--- src/rtl/fifo_pkg.sv ---
// Shared definitions for the FIFO read-side blocks: output-queue FSM encoding
// and statistics counter width.
package fifo_pkg;

    typedef enum logic [1:0] {
        EMPTY = 2'd0,
        ONE   = 2'd1,
        TWO   = 2'd2
    } state_e;

    localparam int unsigned STATS_W = 16;

endpackage

--- src/rtl/fifo_rd_stream.sv ---
// Read-side stream adapter: turns the FIFO rempty/rinc/rdata interface into a
// valid/ready stream through a 2-entry queue. FIFO_RD_STREAM_STATS_EN adds a pop counter.
module fifo_rd_stream
    import fifo_pkg::*;
#(
    parameter int DATA_SIZE = 8
) (
    input  logic                 rclk,
    input  logic                 rrst,
    input  logic                 rempty,
    input  logic [DATA_SIZE-1:0] rdata,
    output logic                 rinc,
    output logic                 out_valid,
    input  logic                 out_ready,
`ifdef FIFO_RD_STREAM_STATS_EN
    output logic [STATS_W-1:0]   out_count,
`endif
    output logic [DATA_SIZE-1:0] out_data
);

    state_e               state_q;
    logic [DATA_SIZE-1:0] head_q;
    logic [DATA_SIZE-1:0] tail_q;
    logic                 load;
    logic                 pop;

    // Request depends only on registered state, so out_ready never reaches rinc.
    always_comb begin
        load = !rempty && (state_q != TWO) && !rrst;
        pop  = (state_q != EMPTY) && out_ready;
    end

    assign rinc      = load;
    assign out_valid = (state_q != EMPTY);
    assign out_data  = head_q;

    always_ff @(posedge rclk) begin
        if (rrst) begin
            state_q <= EMPTY;
            head_q  <= '0;
            tail_q  <= '0;
        end else begin
            case (state_q)
                EMPTY: begin
                    if (load) begin
                        head_q  <= rdata;
                        state_q <= ONE;
                    end
                end
                ONE: begin
                    if (load && pop) begin
                        head_q  <= rdata;
                    end else if (load) begin
                        tail_q  <= rdata;
                        state_q <= TWO;
                    end else if (pop) begin
                        state_q <= EMPTY;
                    end
                end
                TWO: begin
                    if (pop) begin
                        head_q  <= tail_q;
                        state_q <= ONE;
                    end
                end
                default: state_q <= EMPTY;
            endcase
        end
    end

`ifdef FIFO_RD_STREAM_STATS_EN
    logic [STATS_W-1:0] count_q;

    always_ff @(posedge rclk) begin
        if (rrst) begin
            count_q <= '0;
        end else if (pop && (count_q != '1)) begin
            count_q <= count_q + 1'b1;
        end
    end

    assign out_count = count_q;
`endif

endmodule

--- config.mk ---
export PLATFORM = ihp-sg13g2
export DESIGN_NAME = fifo_rd_stream
export DESIGN_NICKNAME = d
export VERILOG_FILES = /design/src/rtl/fifo_pkg.sv /design/src/rtl/fifo_rd_stream.sv
export SDC_FILE = /design/constraint.sdc
export NUM_CORES = 1
export LEC_CHECK = 0
export ABC_AREA = 1
export BUFFER_PORTS_ARGS = -buffer_cell sg13g2_buf_2
export CAP_MARGIN = 20
export CORE_AREA = 25 25 88 91
export DETAILED_ROUTE_END_ITERATION = 8
export DIE_AREA = 0 0 113 116
export PLACE_DENSITY = 0.73
export SYNTH_ARGS = -nofsm -noshare
export SYNTH_HDL_FRONTEND = slang
export SYNTH_SLANG_ARGS = --single-unit
--- constraint.sdc ---
create_clock -name rclk -period 1.1 [get_ports rclk]
set_input_delay 0.165 -clock rclk [delete_from_list [all_inputs] [get_ports rclk]]
set_output_delay 0.165 -clock rclk [all_outputs]
set_load 0.1 [all_outputs]
==> out/results.txt, run 1 <==
total vias in the final route: 872
number of DRC markers in iteration 0: 62
maximum ir drop on the vdd rail: 3651 uV
Worst Setup Slack post-DPL: 0.1428 ns
most common cell after layout, fill and taps aside: sg13g2_buf_2
mean number of vias per cell: 4.927
achievable frequency: 1.021 GHz
final design area excluding fillers: 2148 um2
all-layer global routing usage: 3.585%
highest-count cells in the layout ignoring fill and taps: sg13g2_buf_2 (26), sg13g2_inv_1 (22), sg13g2_nand2_1 (21)
Num Clock Sinks: 18
peak per-stage delay on the critical path: 0.24 ns
Antenna Violating Nets Remaining: 0
max-fanout violation count: 0
critical path buffer and inverter count: 2
tap cell count: 0
TritonCTS clock tree: built
Die X: 113 um
fillcell total: 262
DPL Wire Length: 2.613 mm
largest area contributor in the synthesized netlist: sg13g2_dfrbpq_1
kind of launch point of the worst setup path: flop
type of the tightest min-delay check: primary input to flop
number of standard cells in the final layout excluding fillers: 177
endpoint class of the critical path: output pin
number of instances in the synthesized netlist: 128
Power Dens Cells: 645.1 nW/um2
minimum clock period: 0.9793 ns
required time at the endpoint of the critical path: 0.94 ns
Yosys top cell area share: 49.44%
Clk pin slew, worst setup/hold paths: 0.06 ns
Nets: 189
global-route wire length before repair: 5.061 mm
count of final hold-check violations: 0
final worst hold slack: 0.1160 ns
pin slew with the least headroom to its limit: 0.2169 ns
starting density of the core: 44.48%
number of hold-repair buffers added at the cts stage: 0
Post-Syn Area per Cell: 13.93 um2
slowest CP cell: sg13g2_dfrbpq_1
vias in the first global route: 874
Clock Tree Buf Depth: 2
sequential fraction of the synthesis area: 49.44%
outcome: completed
clock latency of the later-clocked register in the worst-skew pair: 0.19 ns
clock skew after layout: 0.009486 ns
setup total negative slack: 0 ns
Post-Synthesis Cell Area: 1784 um2
standard cell area after detailed placement: 2092 um2
std cell rows: 17
post-CTS setup buffer count: 0
residual overflow from global routing: 0
flops & latches, synth: 18
fraction of final layout cells with drive strength greater than 1: 19.21%
# resized after CTS: 0
Top delay family on crit path: buffers and inverters
worst path cell trace: nand2_2 -> inv_1 -> nor2_2 -> buf_2
DR pass1 iterations: 4
Synth-to-Final Area Change: 20.45%
number of buffers created by CTS: 5
unrepaired setup endpoints after global routing: false
arrival time worst endpoint: 0.81 ns
setup ws final: 0.1207 ns
unique cell type count in the Yosys netlist: 16
leakage power of the design: 120.5 nW
post-DR wirelength/cell: 17.76 um
port buffer count: 21
Setup Crit Path Kind: flop to output pin
Antenna Diode Count: 0
synthesis warning total: 1
buffer type at the clock tree root: sg13g2_buf_2
Final Max Slew Viols: 0
drt drc: 0
I/O pin count: 22
maximum net fanout on the critical path: 4
Placeable Area: 4010 um2
H-tree lvl count: 2
Area contributors post-synth: sg13g2_dfrbpq_1 (49%), sg13g2_a21oi_1 (9.2%), sg13g2_nand2_1 (8.5%), sg13g2_inv_1 (6.1%), sg13g2_nand3_1 (6.1%)
Detailed Route WL: 3.143 mm
Max Cap Viol: 0
vertical die dimension: 116 um
number of failing setup endpoints in the final timing report: 0
worst rel slew slack: 91.35%
number of antenna violations at the first check in global routing: 0
Period Utilization, post-route: 89.03%
maximum number of pins on one net before global-route repair: 9
number of cells in the design after placement: 170
Final Wtd Congestion: 0.4943
die area: 13,110 um2
[stage by stage]
step	power [mW]	utilization [%]
after global routing	1.438	53.57
after CTS	1.393	53.57
after floorplan	1.103	-
after global placement	1.153	52.17
after detailed placement	1.157	52.17
final	1.386	53.57
[routing by layer]
layer / GRT usage [%] / wire (um) / vias to the layer above / share of wire (%)
Metal5: 0 / 0 / - / 0
Metal4: 0 / 67 / 0 / 2.1
Metal3: 5.235 / 1283 / 14 / 41
Metal2: 9.529 / 1792 / 365 / 57
Metal1: - / - / 493 / -
[sequential cells by signal (all words and copies together) (netlist names)]
name,count
out_data,8
tail_q,8
state_q,2
[report_power, final]
part           switching (mW)  internal, mW
Sequential            0.00837         0.916
Clock                   0.148        0.0959
Combinational           0.160        0.0567
Total                   0.317          1.07
[cells in the mapped netlist]
cell,n
sg13g2_nand2_1,21
sg13g2_dfrbpq_1,18
sg13g2_nor2_1,10
sg13g2_nor2_2,2
sg13g2_buf_4,3
sg13g2_buf_1,1
sg13g2_o21ai_1,8
sg13g2_nand2_2,2
sg13g2_nand3_1,12
sg13g2_inv_2,2
sg13g2_tiehi,1
sg13g2_a21oi_1,18
sg13g2_inv_4,1
sg13g2_inv_1,20
sg13g2_buf_8,1
sg13g2_nor2b_1,8
[worst reg2reg max path, delay by kind of cell (launching register included)]
family                 cells  stage delay (ns)
and+or+nand+nor            5             0.39
DFF                        1             0.23
buffers and inverters      1             0.16
[layout make-up]
| class | instances | area, um2 | share of cell area (%) |
|---|---|---|---|
| sequential | 18 | 881.8 | 41.05 |
| clock inverter | 2 | 10.89 | 0.5068 |
| clock buffer | 5 | 45.36 | 2.111 |
| inverter | 23 | 134.3 | 6.250 |
| tie | 18 | 130.6 | 6.081 |
| timing repair buffer | 30 | 255.8 | 11.91 |
| multi-input combinational | 81 | 689.5 | 32.09 |
[cells by family (layout without fill, tap and decap cells)]
kind of cell,Yosys count,count (layout),synth area share [%]
compound gates,26,26,13.22
buf+inv,28,60,11.70
other cells,1,18,0.4069
flops,18,18,49.44
simple gates,55,55,25.23
[path summary, 6_finish.rpt]
kind | slack, ns | to | depth (start not counted) | start
worst min register to register | 0.30 | tail_q[4] | 2 | tail_q[4]
worst max register to register | 0.19 | out_data[2] | 6 | state_q[1]
worst min-delay path | 0.12 | state_q[1] | 2 | rrst
worst max-delay path | 0.12 | rinc | 4 | state_q[1]
No activity file was read; power rests on OpenSTA's default activity.
==> run 2: changes to the inputs <==
--- a/config.mk
+++ b/config.mk
@@ -8,9 +8,9 @@
 export ABC_AREA = 1
 export BUFFER_PORTS_ARGS = -buffer_cell sg13g2_buf_2
 export CAP_MARGIN = 20
-export CORE_AREA = 25 25 88 91
+export CORE_AREA = 20 20 83 86
 export DETAILED_ROUTE_END_ITERATION = 8
-export DIE_AREA = 0 0 113 116
+export DIE_AREA = 0 0 103 106
 export PLACE_DENSITY = 0.73
 export SYNTH_ARGS = -nofsm -noshare
 export SYNTH_HDL_FRONTEND = slang
==> run 2 against run 1 <==
  * Clock power barely moved
  * Maximum frequency fell by 2.7%
  * Setup slack got worse by 0.028 ns
  * Clock skew fell by 0.0054 ns
  * Combinational power barely moved
  * Critical path depth rose by 1
  * Core utilization rose by 3.5 points
  * Sequential share of layout area fell by 0.14 points
  * Highest routed layer unchanged
  * Die area fell by 17%
  * First-iteration DRC count fell by 27%
==> out/results.txt, run 2 (synthesis gave the netlist of run 1 again) <==
outcome: completed
peak per-stage delay on the critical path: 0.22 ns (-0.02 ns)
Top delay family on crit path: buffers and inverters
number of standard cells in the final layout excluding fillers: 177 (unchanged)
depth of the most critical reg-to-reg path: 6 (unchanged)
count of final hold-check violations: 0 (unchanged)
Antenna Diode Count: 0 (unchanged)
Clock Tree Buf Depth: 2 (unchanged)
GR Layer Usage Metal4: 0% (unchanged)
Metal3 track demand over resource: 6.221% (+0.99 points)
all-layer global routing usage: 4.450% (+0.87 points)
number of buffers created by CTS: 5 (unchanged)
setup total negative slack: 0 ns (unchanged)
tap cell count: 0 (unchanged)
setup slack, reg-to-reg: 0.13 ns (-0.06 ns)
post-DR wirelength/cell: 17.36 um (-2.2%)
hold depth: 2 (unchanged)
highest-count cells in the layout ignoring fill and taps: sg13g2_buf_2 (26), sg13g2_inv_1 (22), sg13g2_nand2_1 (21)
most common cell after layout, fill and taps aside: sg13g2_buf_2
Final Max Slew Viols: 0 (unchanged)
Power Dens Cells: 641.2 nW/um2 (-0.59%)
residual overflow from global routing: 0 (unchanged)
worst flop-to-flop path startpoint: state_q[0]
Hold Path End: state_q[1]
global-route layer with the greatest usage: Metal2
leakage power of the design: 105.6 nW (-12%)
Synth-to-Final Area Change: 20.85%
number of hold-repair buffers added at the cts stage: 0 (unchanged)
r2r endpoint: tail_q[1]
port buffer count: 21 (unchanged)
achievable frequency: 0.9931 GHz (-2.7%)
number of failing setup endpoints in the final timing report: 0 (unchanged)
number of DRC markers in iteration 0: 45 (-27%)
final design area excluding fillers: 2156 um2 (+0.34%)
std cell rows: 16 (-1)
maximum number of pins on one net before global-route repair: 9 (unchanged)
kind of launch point of the worst setup path: flop
required time at the endpoint of the critical path: 0.94 ns (about the same)
die area: 10,920 um2 (-17%)
starting density of the core: 47.26% (+2.8 points)
Period Utilization, post-route: 91.54% (+2.5 points)
Nets: 189 (unchanged)
DPL Wire Length: 2.503 mm (-4.2%)
type of the tightest min-delay check: primary input to flop
Clk pin slew, worst setup/hold paths: 0.06 ns (about the same)
slowest CP cell: sg13g2_dfrbpq_1
Antenna Violating Nets Remaining: 0 (unchanged)
maximum ir drop on the vdd rail: 3110 uV (-15%)
Placeable Area: 3774 um2 (-5.9%)
clock latency of the later-clocked register in the worst-skew pair: 0.19 ns (about the same)
max-fanout violation count: 0 (unchanged)
hold path startpoint: rrst
buffer type at the clock tree root: sg13g2_buf_2
worst rel slew slack: 90.88% (-0.47 points)
final worst hold slack: 0.1235 ns (+0.007496 ns)
vertical die dimension: 106 um (-8.6%)
arrival time worst endpoint: 0.84 ns (+0.03 ns)
critical path buffer and inverter count: 3 (+1)
vias in the first global route: 887 (+1.5%)
post-CTS setup buffer count: 0 (unchanged)
DR pass1 iterations: 4 (unchanged)
number of cells in the design after placement: 170 (unchanged)
number of antenna violations at the first check in global routing: 0 (unchanged)
Metal2 layer usage reported by global route: 12.55% (+3.0 points)
drt drc: 0 (unchanged)
clock skew after layout: 0.004083 ns (-0.005403 ns)
Die X: 103 um (-8.8%)
Setup Crit Path Kind: flop to output pin
H-tree lvl count: 2 (unchanged)
Final Wtd Congestion: 0.4899 (-0.89%)
# resized after CTS: 0 (unchanged)
worst path cell trace: inv_4 -> nand2_2 -> inv_1 -> nor2_2 -> buf_2
TritonCTS clock tree: built
Max Cap Viol: 0 (unchanged)
standard cell area after detailed placement: 2099 um2 (+0.35%)
fraction of final layout cells with drive strength greater than 1: 19.77% (+0.56 points)
global-route wire length before repair: 5.212 mm (+3.0%)
maximum net fanout on the critical path: 6 (+2)
Detailed Route WL: 3.073 mm (-2.2%)
minimum clock period: 1.007 ns (+0.02768 ns)
endpoint class of the critical path: output pin
Num Clock Sinks: 18 (unchanged)
total vias in the final route: 856 (-1.8%)
mean number of vias per cell: 4.836 (-1.8%)
pin slew with the least headroom to its limit: 0.2287 ns (+0.01178 ns)
unrepaired setup endpoints after global routing: false
I/O pin count: 22 (unchanged)
==> run 2: changes by cell type in the layout (fill, tap and decap cells not counted) <==
cell / delta
sg13g2_buf_1: -1
sg13g2_buf_4: +1
==> run 2: layout make-up <==
cell class / instances / area (um2)
clock inverters: 2 / 10.89
clock buffers: 5 / 45.36
flip-flops and latches: 18 / 881.8
tie cells: 18 / 130.6
repair buffers: 30 / 263.1
fillers: 236 / 1618
inverters: 23 / 134.3
multi-input cells: 81 / 689.5
==> run 2: worst reg2reg max path: stages (launching register included) <==
cell	delay [ns]
sg13g2_dfrbpq_1	0.22
sg13g2_inv_4	0.04
sg13g2_nor2_2	0.08
sg13g2_nand3_1	0.22
sg13g2_buf_4	0.16
sg13g2_o21ai_1	0.09
sg13g2_a21oi_1	0.05
==> run 2: stage by stage <==
step           worst slack, ns  power [mW]  util, %
3_5_place_dp            0.1025       1.156    55.63
2_1_floorplan           0.1540       1.103        -
4_1_cts                0.07536       1.392    57.12
3_3_place_gp            0.1523       1.153    55.63
5_1_grt                0.01277       1.438    57.12
6_report               0.09301       1.382    57.12
==> run 2: how the worst max path moves through the flow <==
stage | startpoint | end | slack, ns | depth (start not counted)
detailed placement | rrst | tail_q[1] | 0.10 | 6
global route | state_q[0] | rinc | 0.01 | 5
CTS | state_q[0] | rinc | 0.08 | 5
global placement | rrst | out_data[7] | 0.15 | 7
floorplan | state_q[0] | rinc | 0.15 | 5
finish | state_q[0] | rinc | 0.09 | 5
==> run 2: power by group <==
| part | internal (mW) | switching [mW] |
|---|---|---|
| clock network | 0.0958 | 0.145 |
| registers | 0.917 | 0.00795 |
| logic | 0.0570 | 0.159 |
==> run 2: metal layers <==
metal	wire length, um	up-vias
Metal4	64	0
Metal1	-	490
Metal2	1725	350
Metal5	0	-
Metal3	1283	16
==> run 3: changes to the inputs <==
--- a/config.mk
+++ b/config.mk
@@ -12,6 +12,7 @@
 export DETAILED_ROUTE_END_ITERATION = 8
 export DIE_AREA = 0 0 103 106
 export PLACE_DENSITY = 0.73
+export SETUP_SLACK_MARGIN = 0.5
 export SYNTH_ARGS = -nofsm -noshare
 export SYNTH_HDL_FRONTEND = slang
 export SYNTH_SLANG_ARGS = --single-unit
==> constraint.sdc (replaced) <==
create_clock -name rclk -period 1.3 [get_ports rclk]
set_input_delay 0.195 -clock rclk [delete_from_list [all_inputs] [get_ports rclk]]
set_output_delay 0.195 -clock rclk [all_outputs]
set_load 0.1 [all_outputs]
==> run 3 against run 2 <==
  * Worst hold slack improved by 0.019 ns
  * Core utilization grew 7.7 points
  * Die area unchanged
  * First-iteration DRC count stayed put
  * Setup slack improved by 0.26 ns
  * Clock power fell by 15%
  * Combinational power up 3%
  * Critical path depth grew 3
  * Register-to-register slack better by 0.23 ns
==> out/results.txt, run 3 (synthesis gave the netlist of run 1 again) <==
outcome: completed
maximum number of pins on one net before global-route repair: 9 (unchanged)
starting density of the core: 47.26% (unchanged)
Hold Path End: state_q[1]
DR pass1 iterations: 4 (unchanged)
number of buffers created by CTS: 5 (unchanged)
kind of launch point of the worst setup path: flop
Setup Crit Path Kind: flop to flop
Max Cap Viol: 0 (unchanged)
setup total negative slack: 0 ns (unchanged)
achievable frequency: 1.062 GHz
setup slack, reg-to-reg: 0.36 ns (+0.23 ns)
minimum clock period: 0.9420 ns
post-DR wirelength/cell: 17.82 um (+2.6%)
number of antenna violations at the first check in global routing: 0 (unchanged)
die area: 10,920 um2 (unchanged)
vertical die dimension: 106 um (unchanged)
hold path startpoint: rrst
total vias in the final route: 924 (+7.9%)
hold depth: 2 (unchanged)
Detailed Route WL: 3.421 mm (+11%)
most numerous cell on the critical path: sg13g2_nand2_1
Num Clock Sinks: 18 (unchanged)
total power after layout: 1.215 mW (-12%)
mean number of vias per cell: 4.813 (-0.49%)
residual overflow from global routing: 0 (unchanged)
Nets: 204 (+7.9%)
Synth-to-Final Area Change: 37.13%
DPL Wire Length: 2.425 mm (-3.1%)
required time at the endpoint of the critical path: 1.37 ns (+0.43 ns)
final worst hold slack: 0.1426 ns (+0.01909 ns)
most common cell after layout, fill and taps aside: sg13g2_inv_1
part of the total power dissipated in combinational logic: 18.4% (+2.7 points)
peak per-stage delay on the critical path: 0.22 ns (about the same)
tap cell count: 0 (unchanged)
standard cell area after detailed placement: 2099 um2 (unchanged)
vias in the first global route: 915 (+3.2%)
total net switching power: 0.2773 mW (-11%)
number of DRC markers in iteration 0: 45 (unchanged)
final design area excluding fillers: 2446 um2 (+13%)
max-fanout violation count: 0 (unchanged)
fraction of final layout cells with drive strength greater than 1: 27.08% (+7.3 points)
port buffer count: 21 (unchanged)
leakage power of the design: 97.60 nW (-7.6%)
share of power burned in registers: 64.7% (-2.2 points)
Clock Power Share: 16.9% (-0.5 points)
depth of the most critical reg-to-reg path: 8 (+2)
pin slew with the least headroom to its limit: 0.1544 ns (-0.07433 ns)
worst path cell trace: buf_1 -> nor2_2 -> nand2_1 -> nand2_1 -> inv_2 -> nand2_2 -> nand2_1 -> nor2b_1
r2r endpoint: out_data[0]
count of final hold-check violations: 0 (unchanged)
arrival time worst endpoint: 1.02 ns (+0.18 ns)
Clk pin slew, worst setup/hold paths: 0.06 ns (about the same)
Clock Tree Buf Depth: 2 (unchanged)
Antenna Diode Count: 0 (unchanged)
maximum ir drop on the vdd rail: 2396 uV (-23%)
number of failing setup endpoints in the final timing report: 0 (unchanged)
worst flop-to-flop path startpoint: state_q[1]
Placeable Area: 3774 um2 (unchanged)
unrepaired setup endpoints after global routing: true
Antenna Violating Nets Remaining: 0 (unchanged)
TritonCTS clock tree: built
Die X: 103 um (unchanged)
highest-count cells in the layout ignoring fill and taps: sg13g2_inv_1 (21), sg13g2_buf_2 (20), sg13g2_tiehi (18)
number of cells in the design after placement: 170 (unchanged)
I/O pin count: 22 (unchanged)
worst rel slew slack: 93.84% (+3.0 points)
slowest CP cell: sg13g2_dfrbpq_2
type of the tightest min-delay check: primary input to flop
startpoint of the worst setup timing path: state_q[1]
clock skew after layout: 0.007506 ns (+0.003423 ns)
Power Dens Cells: 496.8 nW/um2 (-23%)
global-route wire length before repair: 5.436 mm (+4.3%)
maximum net fanout on the critical path: 8 (+2)
clock latency of the later-clocked register in the worst-skew pair: 0.20 ns (about the same)
Period Utilization, post-route: 72.46%
Final Wtd Congestion: 0.4924 (+0.51%)
number of standard cells in the final layout excluding fillers: 192 (+8.5%)
all-layer global routing usage: 4.605% (+0.15 points)
drt drc: 0 (unchanged)
buffer type at the clock tree root: sg13g2_buf_2
endpoint class of the critical path: flop
Sw Ratio: 22.82% (+0.20 points)
H-tree lvl count: 2 (unchanged)
std cell rows: 16 (unchanged)
P_int: 0.9376 mW (-12%)
Final Max Slew Viols: 0 (unchanged)
[run 3: timing repair]
action	in CTS	in global routing
pin swaps	7	5
endpoints found under the setup margin	25	26
resized for setup	20	16
setup buffers	11	4
hold buffers	0	0
[run 3: area by class of cell]
type	instances	area [um2]
clock buffers	5	45.36
clock inverters	2	10.89
fillers	199	1328
inverters	23	139.7
multi-input cells	81	722.1
flip-flops and latches	18	885.4
tie cells	18	130.6
repair buffers	45	511.7
[run 3: critical path, delay by kind of cell (launching register included)]
kind,cells,cell delay (ns)
buffers and inverters,2,0.15
DFF,1,0.22
and+or+nand+nor,6,0.46
[run 3: worst max-delay path by stage]
stage               cells past startpoint           to
CTS                                     5         rinc
global route                            8  out_data[0]
global placement                        6    tail_q[6]
floorplan                               5         rinc
finish                                  8  out_data[0]
detailed placement                      6    tail_q[1]
[run 3: power groups by stage]
stage               registers [mW]  clock network (mW)  logic, mW
CTS                          0.784               0.213      0.203
detailed placement           0.796                   0      0.183
floorplan                    0.860                   0     0.0744
global route                 0.786               0.233      0.239
global placement             0.795                   0      0.181
finish                       0.786               0.206      0.223
[run 3: layer usage]
| layer | up-vias | wire length, um | track usage (%) |
|---|---|---|---|
| Metal1 | 519 | - | - |
| Metal2 | 391 | 1988 | 12.83 |
| Metal3 | 14 | 1382 | 6.550 |
| Metal4 | 0 | 50 | 0 |
| Metal5 | - | 0 | 0 |
[run 3: through the flow]
step	worst slack (ns)	utilization, %
6_report	0.3580	64.81
5_1_grt	0.2749	64.81
4_1_cts	0.3915	61.63
3_5_place_dp	0.2342	55.63
3_3_place_gp	0.2732	55.63
2_1_floorplan	0.3802	-
